`config.mk`:
```
export PLATFORM = asap7
export DESIGN_NAME = lv_bist_seq
export DESIGN_NICKNAME = d
export VERILOG_FILES = /design/src/rtl/lv_bist_seq.sv
export SDC_FILE = /design/constraint.sdc
export NUM_CORES = 1
export LEC_CHECK = 0
export BUFFER_PORTS_ARGS = -buffer_cell BUFx2_ASAP7_75t_R
export CAP_MARGIN = 20
export CELL_PAD_IN_SITES_DETAIL_PLACEMENT = 0
export CELL_PAD_IN_SITES_GLOBAL_PLACEMENT = 1
export CORE_MARGIN = 2.5
export CORE_UTILIZATION = 45
export CORNER = WC
export CTS_CLUSTER_SIZE = 20
export DETAILED_ROUTE_END_ITERATION = 8
export GPL_TIMING_DRIVEN = 0
export HOLD_SLACK_MARGIN = 8.0
export PLACE_DENSITY_LB_ADDON = 0.1
export REMOVE_ABC_BUFFERS = 1
export SYNTH_ARGS = -nofsm -noshare
export SYNTH_HDL_FRONTEND = slang
export SYNTH_SLANG_ARGS = --single-unit
```
`constraint.sdc`:
```
# times in ps, capacitances in fF
create_clock -name i_clk -period 1610 [get_ports i_clk]
set_input_delay 80.5 -clock i_clk [delete_from_list [all_inputs] [get_ports i_clk]]
set_output_delay 80.5 -clock i_clk [all_outputs]
set_load 1 [all_outputs]
```
`src/rtl/lv_bist_seq.sv`:
```
// LV power-on self-test sequencer: analog BIST window, verdict check, then logic BIST,
// each timeout-guarded with whole-attempt retries. Every output is registered.
module lv_bist_seq #(
    parameter int CLK_M        = 48,
    parameter int ABIST_TMO_US = 100,
    parameter int LBIST_TMO_US = 500,
    parameter int SETTLE_CYC   = 4,
    parameter int RETRY_MAX    = 1
) (
    input  logic       i_clk,
    input  logic       i_rst,
    input  logic       i_bist_req,
    input  logic       i_abort,
    output logic       o_abist_en,
    input  logic       i_abist_win_dn,
    input  logic       i_abist_fail,
    output logic       o_lbist_start,
    input  logic       i_lbist_done,
    input  logic       i_lbist_fail,
    output logic       o_busy,
    output logic       o_bist_done,
    output logic       o_bist_pass,
    output logic [2:0] o_fail_code,
    output logic [1:0] o_retry_cnt
);
    localparam int A_CYC   = ABIST_TMO_US * CLK_M;
    localparam int L_CYC   = LBIST_TMO_US * CLK_M;
    localparam int MAX_CYC = (A_CYC > L_CYC) ? A_CYC : L_CYC;
    localparam int TW      = $clog2(MAX_CYC + 1);
    localparam int RCW     = $clog2(RETRY_MAX + 2);

    localparam logic [TW-1:0] A_LAST = TW'(A_CYC - 1);
    localparam logic [TW-1:0] L_LAST = TW'(L_CYC - 1);
    localparam logic [TW-1:0] S_LAST = TW'(SETTLE_CYC - 1);

    localparam logic [2:0] FC_NONE = 3'd0;
    localparam logic [2:0] FC_AFAIL = 3'd1;
    localparam logic [2:0] FC_ATMO = 3'd2;
    localparam logic [2:0] FC_LFAIL = 3'd3;
    localparam logic [2:0] FC_LTMO = 3'd4;

    typedef enum logic [2:0] {
        S_IDLE, S_ABIST, S_ACHK, S_LBIST, S_COOL, S_DONE
    } state_t;

    state_t          state, state_nx;
    logic            req_d, start, fail;
    logic [TW-1:0]   tmo_cnt;
    logic [2:0]      fcode, code_nx;
    logic [RCW-1:0]  retry_cnt, retry_nx;

    // Internal retry count is wide enough for RETRY_MAX; the reported value saturates at 3.
    function automatic logic [1:0] sat2(input logic [RCW-1:0] v);
        return (int'(v) > 3) ? 2'd3 : 2'(int'(v));
    endfunction

    always_comb begin
        start    = i_bist_req & ~req_d;
        state_nx = state;
        code_nx  = o_fail_code;
        retry_nx = retry_cnt;
        fail     = 1'b0;
        fcode    = FC_NONE;
        case (state)
            S_IDLE, S_DONE: begin
                if (start) begin
                    state_nx = S_ABIST;
                    code_nx  = FC_NONE;
                    retry_nx = '0;
                end
            end
            S_ABIST: begin
                if (i_abist_win_dn) begin
                    state_nx = S_ACHK;
                end else if (tmo_cnt == A_LAST) begin
                    fail  = 1'b1;
                    fcode = FC_ATMO;
                end
            end
            S_ACHK: begin
                if (tmo_cnt == S_LAST) begin
                    if (i_abist_fail) begin
                        fail  = 1'b1;
                        fcode = FC_AFAIL;
                    end else begin
                        state_nx = S_LBIST;
                    end
                end
            end
            S_LBIST: begin
                // done is checked first so it wins over a coincident timeout
                if (i_lbist_done) begin
                    if (i_lbist_fail) begin
                        fail  = 1'b1;
                        fcode = FC_LFAIL;
                    end else begin
                        state_nx = S_DONE;
                        code_nx  = FC_NONE;
                    end
                end else if (tmo_cnt == L_LAST) begin
                    fail  = 1'b1;
                    fcode = FC_LTMO;
                end
            end
            S_COOL: begin
                if (tmo_cnt == S_LAST) state_nx = S_ABIST;
            end
            default: state_nx = S_IDLE;
        endcase

        if (fail) begin
            code_nx = fcode;
            if (int'(retry_cnt) < RETRY_MAX) begin
                retry_nx = retry_cnt + RCW'(1);
                state_nx = S_COOL;
            end else begin
                state_nx = S_DONE;
            end
        end

        if (i_abort) begin
            state_nx = S_IDLE;
            code_nx  = FC_NONE;
            retry_nx = '0;
        end
    end

    always_ff @(posedge i_clk or posedge i_rst) begin
        if (i_rst) begin
            state         <= S_IDLE;
            req_d         <= 1'b0;
            tmo_cnt       <= '0;
            retry_cnt     <= '0;
            o_abist_en    <= 1'b0;
            o_lbist_start <= 1'b0;
            o_busy        <= 1'b0;
            o_bist_done   <= 1'b0;
            o_bist_pass   <= 1'b0;
            o_fail_code   <= FC_NONE;
            o_retry_cnt   <= 2'd0;
        end else begin
            state     <= state_nx;
            req_d     <= i_bist_req;
            retry_cnt <= retry_nx;
            // One counter serves both timeouts and settle waits; it restarts on every state change.
            if (state_nx != state || state == S_IDLE || state == S_DONE)
                tmo_cnt <= '0;
            else
                tmo_cnt <= tmo_cnt + TW'(1);
            o_abist_en    <= (state_nx == S_ABIST) || (state_nx == S_ACHK);
            o_lbist_start <= (state_nx == S_LBIST) && (state != S_LBIST);
            o_busy        <= (state_nx != S_IDLE) && (state_nx != S_DONE);
            o_bist_done   <= (state_nx == S_DONE);
            o_bist_pass   <= (state_nx == S_DONE) && (code_nx == FC_NONE);
            o_fail_code   <= code_nx;
            o_retry_cnt   <= sat2(retry_nx);
        end
    end

endmodule

```
* After elaboration in Yosys (flattened, before gate mapping) *
Index checks and enable logic that the tools add are counted.

storage, ports and cells
  word-level logic and storage cells = 79
  bits of input ports = 8
  register bits = 29

operators by class
  bitwise gates (word level) = 2
  multiplexer cells = 39
  add/sub/neg operators = 2
  equality and inequality tests = 15
  reductions and logical operators = 10
  order comparisons = 1

operators by type and width
  kind                                                                      count
  3-bit two-way mux                                                         16
  2-bit two-way mux                                                         8
  15-bit by 1-bit adder with 15-bit output (second input constant)          1
  15-bit by 13-bit equality test with 1-bit output (second input constant)  1
  15-bit equality test (second input constant)                              1
  15-bit by 2-bit equality test with 1-bit output (second input constant)   1
  15-bit two-way mux                                                        1
  3-bit one-hot mux with 5 select lines                                     1
  3-bit by 2-bit equality test with 1-bit output (second input constant)    4
  1-bit two-way mux                                                         10
  3-bit equality test (second input constant)                               3
  3-bit one-hot mux with 3 select lines                                     1
  3-bit by 1-bit equality test with 1-bit output (second input constant)    2
  3-bit logical NOT                                                         2
  3-bit one-hot mux with 2 select lines                                     1
  1-bit logical AND                                                         3
  1-bit logical OR                                                          3
  3-bit by 2-bit != test with 1-bit output (second input constant)          1
  3-bit != test                                                             1
  3-bit != test (second input constant)                                     1
  1-bit one-hot mux with 3 select lines                                     1
  3-bit nonzero test                                                        1
  2-bit by 1-bit adder with 2-bit output (second input constant)            1
  2-bit by 1-bit < comparator with 1-bit output (second input constant)     1
  3 further kinds                                                           3

* Depth between registers and ports, before layout *
Gate-level depths: netlist of the first run.

  depth in word-level cells = 10
  depth in mapped cells = 10
  depth with buffers taken out = 8

* Least setup slack after synthesis of the first run *
OpenSTA, ideal clock, no wires.

  path type = reg2reg
  from = register tmo_cnt[0]
  to = register tmo_cnt[6]
  setup time = 36.2 ps
  cell stages (with the launch flop) = 11
  clock period less this slack = 567.9 ps
  data required time = 1573.8 ps
  arrival = 531.7 ps
  path buffers = 3
  setup slack = 1042.1 ps
  cells stage by stage = DFFASRHQNx1 OR5x1 BUFx6f NOR3x2 AO32x1 BUFx6f OR4x1 AO32x1 OAI22x1 BUFx6f AND4x2

on the way
  word-level cells in the longest chain between the ends = 10
  elaborated cells on any way between the ends = 19

RTL lines
  item                                                                                      line     source
  start, declared                                                                           48       logic [TW-1:0] tmo_cnt;
  start signal, assigned                                                                    149      tmo_cnt <= tmo_cnt + TW'(1);
  15-bit equality test or 15-bit by 13-bit equality test with 1-bit output (tied branches)  100, 75
  1-bit two-way mux, on equally long branches                                               100, 75
  1-bit two-way mux, on equally long branches                                               92, 73
  1-bit one-hot mux with 3 select lines                                                     64       case (state)
  3-bit two-way mux                                                                         111      if (fail) begin
  3-bit two-way mux                                                                         121      if (i_abort) begin
  3-bit != test                                                                             146      if (state_nx != state || state == S_IDLE || state == S_DONE)
  1-bit logical OR (2 in series)                                                            146
  15-bit two-way mux *                                                                      146

Every way passes the cells marked *; elsewhere a longest branch is shown, timed or not.

* Final worst setup path of the first run *
  from = register tmo_cnt[0]
  to = register tmo_cnt[9]

Same word-level chain as after synthesis.

==> results of run 1 <==
flip-flops by register name, summed over array words and instances (netlist names):
name / cells
o_abist_en: 1
o_bist_done: 1
o_bist_pass: 1
o_busy: 1
o_fail_code: 3
o_lbist_start: 1
req_d: 1
retry_cnt: 2
state: 3
tmo_cnt: 15
metrics by stage:
| stage | util | setup WS, ps | instance area (sq um) | std cells | power (mW) |
|---|---|---|---|---|---|
| 2_1_floorplan | - | 1006 | 25.3 | 193 | 0.0126 |
| 3_3_place_gp | 0.540 | 951 | 28.1 | 262 | 0.0134 |
| 3_5_place_dp | 0.545 | 949 | 28.3 | 263 | 0.0136 |
| 4_1_cts | 0.557 | 941 | 28.9 | 272 | 0.0226 |
| 5_1_grt | 0.557 | 922 | 28.9 | 272 | 0.0234 |
| 6_report | 0.557 | 939 | 28.9 | 272 | 0.0224 |
power by group through the flow:
stage | Clock (mW) | Combinational (mW) | Sequential, mW
floorplan | 0 | 0.00234 | 0.0103
global placement | 0 | 0.00305 | 0.0103
detailed placement | 0 | 0.00321 | 0.0103
CTS | 0.00932 | 0.00324 | 0.0100
global route | 0.00991 | 0.00347 | 0.0100
finish | 0.00915 | 0.00324 | 0.0100
cells in the final DEF, fill, tap and decap left out, types with 3 or more instances in the layout:
| cell | n |
|---|---|
| DFFASRHQNx1 | 29 |
| TIEHIx1 | 29 |
| BUFx2 | 26 |
| INVx1 | 25 |
| AND4x2 | 12 |
| OR3x1 | 10 |
| NOR2x1 | 9 |
| AND3x1 | 8 |
| OAI21x1 | 7 |
| AND3x2 | 6 |
| AND4x1 | 5 |
| AND2x2 | 5 |
| AO21x1 | 5 |
| NAND2x1 | 5 |
| XOR2x2 | 5 |
| OR4x1 | 4 |
| OA21x2 | 3 |
| XNOR2x2 | 3 |
| OR2x2 | 3 |
cells by family (layout without fill, tap and decap cells):
| family | count (synthesis) | count (layout) |
|---|---|---|
| AND/OR/NAND/NOR | 77 | 77 |
| buffers and inverters | 35 | 54 |
| XOR/XNOR | 9 | 9 |
| AO/OA/AOI/OAI | 22 | 22 |
| other | 1 | 29 |
| flip-flops | 29 | 29 |
routing by layer:
layer / routed length, um / up-vias
M7: 0 / -
M3: 223 / 75
M6: 0 / 0
M4: 27 / 20
M1: - / 652
M5: 21 / 0
M2: 177 / 922
what timing repair did:
| item | in CTS | in global routing |
|---|---|---|
| hold endpoints to repair | 1 | 0 |
| hold buffers | 1 | 0 |
| setup endpoints to repair | 0 | 0 |
worst max-delay path, stage by stage, from the launching register on:
cell         delay (ps)
DFFASRHQNx1         125
OR5x1                84
NOR3x2               49
AO32x1               82
OR4x1                75
AO32x1               51
OAI22x1              87
AND4x2               85
cell type report:
class / count / share of cell area
clock buffer: 8 / 0.0202
inverter: 27 / 0.0418
multi-input combinational: 108 / 0.410
sequential: 29 / 0.380
tap: 52 / 0.0524
tie: 29 / 0.0438
timing repair buffer: 19 / 0.0524
final timing paths:
kind / from / end / slack [ps]
setup / recovery: tmo_cnt[0]$_DFF_PP0_ / tmo_cnt[9]$_DFF_PP0_ / 939
hold / removal: i_rst / state[2]$_DFF_PP0_ / 21
setup reg to reg: tmo_cnt[0]$_DFF_PP0_ / tmo_cnt[9]$_DFF_PP0_ / 939
hold reg to reg: retry_cnt[1]$_DFF_PP0_ / retry_cnt[1]$_DFF_PP0_ / 104
max in group asynchronous: i_rst / tmo_cnt[0]$_DFF_PP0_ / 1487
min in group i_clk: i_bist_req / req_d$_DFF_PP0_ / 33
==> metrics.txt, run 1 <==
status=finished clean; number of nets with antenna violations after routing=0; cell internal pwr=~15 uW; CTS Buffer Depth=2; pwr dens=roughly 770 mW/mm^2; largest net degree at the start of global routing=16; placement row count=26; Max-Cap Viols=0; top cell type's share of synthesized area=0.436; Worst-Skew Late Latency=73 ps; crit path capture type=register; Synth Register Bits=29; Commonest cells post-synth=DFFASRHQNx1 (29), INVx1 (26), AND4x2 (12), OR3x1 (10), NOR2x1 (9); Die Wd=approximately 12 um; grt M4 use=0.0130; clock buffer count from CTS=5; sequential fraction of the synthesis area=0.436; routed wire length=approximately 450 um; Initial Utilization=0.485; Least-Margin Pin Slew=~180 ps; clock sinks=29; Netlist cell types=34; hold_ws=21.3 ps; H-Tree Depth=2; Die ar.=156 sq um; Core ar.=51.9 sq um; chip height=roughly 12 um; post-synth top area cell=DFFASRHQNx1; 1st-iter DRT viols=37; number of fill cells=294; setup TNS=0 ps; multi-input combinational cell area=between 10 and 15 sq um; worst path required time=1653 ps; clock period minus worst slack=671 ps; postcts setup bufs=0; vias in the first global route=1576; Via density=approximately 6; part of the power in registers=0.448; IO Port Bufs=17; clock share of power=0.408; Vias=roughly 1.7k; Reg clk slew, reported paths=40 ps; worst min-delay path class=input pin to asynchronous set/reset pin; IO Pins=18; GRT M2 Usage=0.0760; worst setup path category=register to register; Final Hold Fails=0; Sequential Area=~11 sq um; adder-cell share of the synthesized area=0; Synth area leaders=DFFASRHQNx1 (44%), AND4x2 (5.6%), INVx1 (4.5%); first-pass GRT wire length=around 740 um; Final Skew=between 6 and 7 ps; CTS resizes=0; # DRC=0; Static Leak=roughly 320 nW; Post-synth top flop=DFFASRHQNx1; simple-gate share of the synthesized area=0.315; clock root buffer master=BUFx2; nets=between 200 and 250; Synth warnings=1; Net Sw Frac=0.329; ys async rst share=1.00; GRT overflow=0; Slew HR=0.433; fmax=about 1500 MHz; crit start category=register; share of layout cells above drive strength 1=0.327; M3 Use GR=0.0755; Area growth, synth to finish=14.9%; GP Congestion=0.535; max-slew violation count=0; Final setup viols=0; GRT Total Usage=0.0370; compound-gate portion of the synthesized area=0.0972; DR WL/cell=1.65 um; TritonCTS clock tree=done; Tcrit/Tclk final=0.417; crit path max fanout=15; critical path data arrival time=slightly above 700 ps; ant diodes=0; drt pass-1 iters=3; cells after synthesis=about 170; largest family of logic cells by synthesized area=simple AND/OR/NAND/NOR gates; Net Switching=roughly 7.4 uW; Avg Inst Size Synth=about 0.15 sq um; Max VDD drop=between 0.2 and 0.25 mV; count leader, synth=DFFASRHQNx1; synthesized cell area=about 25 sq um; xor and xnor area share after synthesis=0.0579; Logic pwr share=0.144; RSZ-0062 raised after global routing=no; Final HPWL DP=355 um; worst r2r path cells=7; Most Used Layer, Global Route=M2
Power figures use the tool's default switching activity.
==> run 2: changes to the inputs <==
CORE_UTILIZATION = 43   (was 45)
clock period = 570 ps   (was 1610 ps; I/O delays follow)
==> run 2 against run 1 <==
Compared with the run above: non-clock buffer count rose by 47; setup slack got worse by 930 ps; critical endpoint is now tmo_cnt[14]$_DFF_PP0_; largest cell class unchanged; clock skew rose by 1.2 ps; first-iteration DRC count increased by 32%.
==> metrics.txt, run 2 (synthesis results as in run 1) <==
pwr dens=2250 mW/mm^2 (+190%); Worst-Skew Late Latency=74 ps (+2 ps); routed wire length=508 um (+13%); Final HPWL DP=353 um (-0.65%); crit path capture type=register; largest net degree at the start of global routing=17 (+1); DP Cell Count=265 (+0.76%); clock root buffer master=BUFx2; M4 wire length=29 um (+7.4%); ant diodes=0 (unchanged); R2R setup slack=6 ps (-933 ps); DR WL/cell=1.58 um (-4.1%); nets=274 (+21%); max-slew violation count=0 (unchanged); Least-Margin Pin Slew=96.5 ps (-85.0 ps); Area growth, synth to finish=31.7%; drt pass-1 iters=3 (unchanged); start point of the critical path=tmo_cnt[2]$_DFF_PP0_; Die ar.=160 sq um (+2.8%); Final Hold Fails=0 (unchanged); H-Tree Depth=2 (unchanged); Vias=1894 (+13%); Static Leak=408 nW (+29%); commonest non-fill, non-tap cells in the layout=BUFx2 (60), DFFASRHQNx1 (29), TIEHIx1 (29), INVx1 (25), AND4x2 (12); CTS Buffer Depth=2 (unchanged); non-filler cells, final=321 (+18%); worst path required time=617 ps (-1036 ps); Power Total=74.6 uW (+230%); clock sinks=29 (unchanged); Max VDD drop=0.606 mV (+190%); worst reg2reg path startpoint=tmo_cnt[2]$_DFF_PP0_; biggest regs=tmo_cnt x15, o_fail_code x3, state x3; Most flops, register=tmo_cnt; IO Pins=18 (unchanged); crit start category=register; WL M3=251 um (+13%); Max-Cap Viols=0 (unchanged); fmax=1770 MHz (+19%); 1st-iter DRT viols=49 (+32%); critical path data arrival time=611 ps (-103 ps); worst r2r path cells=7 (unchanged); placement row count=27 (+3.8%); FF-to-FF End=tmo_cnt[14]$_DFF_PP0_; setup TNS=0 ps (unchanged); Final Skew=7.39 ps (+1.24 ps); Slew HR=0.699 (+0.266); clock period minus worst slack=564 ps (-107 ps); max FFs per register=15 (unchanged); worst setup path category=register to register; GRT overflow=0 (unchanged); # DRC=0 (unchanged); GRT Total Usage=0.0380 (+0.000956); first-pass GRT wire length=807 um (+8.6%); clock buffer count from CTS=5 (unchanged); share of layout cells above drive strength 1=0.457 (+0.130); status=finished clean; worst min-delay path class=input pin to asynchronous set/reset pin; wl on M2=204 um (+15%); TritonCTS clock tree=done; number of nets with antenna violations after routing=0 (unchanged); Sequential Area=11.0 sq um (unchanged); number of fill cells=310 (+5.4%); vias in the first global route=1731 (+9.8%); Tcrit/Tclk final=0.989 (+0.572); Via density=5.90 (-3.8%); IO Port Bufs=17 (unchanged); Final setup viols=0 (unchanged); CP endpoint=tmo_cnt[14]$_DFF_PP0_; multi-input combinational cell area=12.1 sq um (+1.7%); Die Wd=12.7 um (+1.4%); GP Congestion=0.578 (+7.9%); Core ar.=55.5 sq um (+6.9%); most common cell after layout, fill and taps aside=BUFx2; chip height=12.7 um (+1.4%); Initial Utilization=0.454 (-0.0312); crit path max fanout=6 (-9); Reg clk slew, reported paths=45 ps (+5 ps)
[run 2: changes by cell type in the layout (fill, tap and decap cells not counted)]
cell    change
AND5x2      +1
BUFx2      +34
AO32x1      -1
BUFx3       +9
BUFx6f      +2
AND5x1      -1
BUFx10      +2
OR5x1       -1
AO32x2      +1
OR5x2       +1
[run 2: stage by stage]
step	utilization	setup slack [ps]	hold WS [ps]	instance area, sq um
2_1_floorplan	-	-33.6	9.64	25.3
3_3_place_gp	0.507	-93.0	39.1	28.1
3_5_place_dp	0.511	-101	39.7	28.3
4_1_cts	0.574	3.46	15.1	31.9
5_1_grt	0.598	-0.618	14.3	33.2
6_report	0.598	6.24	17.4	33.2
[run 2: worst max-delay path, cell delays in order (launching register included)]
cell and delay [ps]:
DFFASRHQNx1 114, OR5x2 107, OR3x1 59, OR3x1 58, OR2x2 54, OR3x1 56
XOR2x2 53, AND3x1 36
[run 2: report_power, final]
| part | switching, mW | internal (mW) | total [mW] | leakage, nW |
|---|---|---|---|---|
| registers | 0.000375 | 0.0273 | 0.0277 | 53.4 |
| clock network | 0.0158 | 0.0197 | 0.0356 | 14.1 |
| logic | 0.00610 | 0.00491 | 0.0114 | 340 |
| total | 0.0223 | 0.0519 | 0.0746 | 408 |
[run 2: cell type report]
| cell class | instances | area share |
|---|---|---|
| Clock buffer | 8 | 0.0255 |
| Inverter | 27 | 0.0365 |
| Multi-Input combinational cell | 108 | 0.364 |
| Sequential cell | 29 | 0.331 |
| Tap cell | 54 | 0.0475 |
| Tie cell | 29 | 0.0382 |
| Timing Repair Buffer | 66 | 0.157 |
[run 2: worst min path at each step]
| stage | end | slack, ps | depth (start not counted) |
|---|---|---|---|
| 6_report | state[0]$_DFF_PP0_ | 17 | 4 |
| 5_1_grt | state[0]$_DFF_PP0_ | 14 | 4 |
| 4_1_cts | retry_cnt[1]$_DFF_PP0_ | 15 | 4 |
| 3_5_place_dp | req_d$_DFF_PP0_ | 40 | 1 |
| 3_3_place_gp | req_d$_DFF_PP0_ | 39 | 1 |
| 2_1_floorplan | req_d$_DFF_PP0_ | 10 | 0 |
[run 2: repair_timing]
action                     4_1_cts  5_1_grt
setup buffers                   26       14
gates resized for setup          2        2
pin swaps                        1        6
gates cloned                     0        1
setup endpoints to repair       18       15
hold endpoints to repair        19        0
hold buffers                     7        0
[run 2: routing by layer]
metal | up-vias | global-route usage | part of all wire
M6 | 0 | 0 | 0
M7 | - | 0 | 0
M5 | 0 | 0.0162 | 0.043
M4 | 17 | 0.0122 | 0.057
M1 | 747 | - | -
M2 | 1041 | 0.0817 | 0.40
M3 | 89 | 0.0746 | 0.49
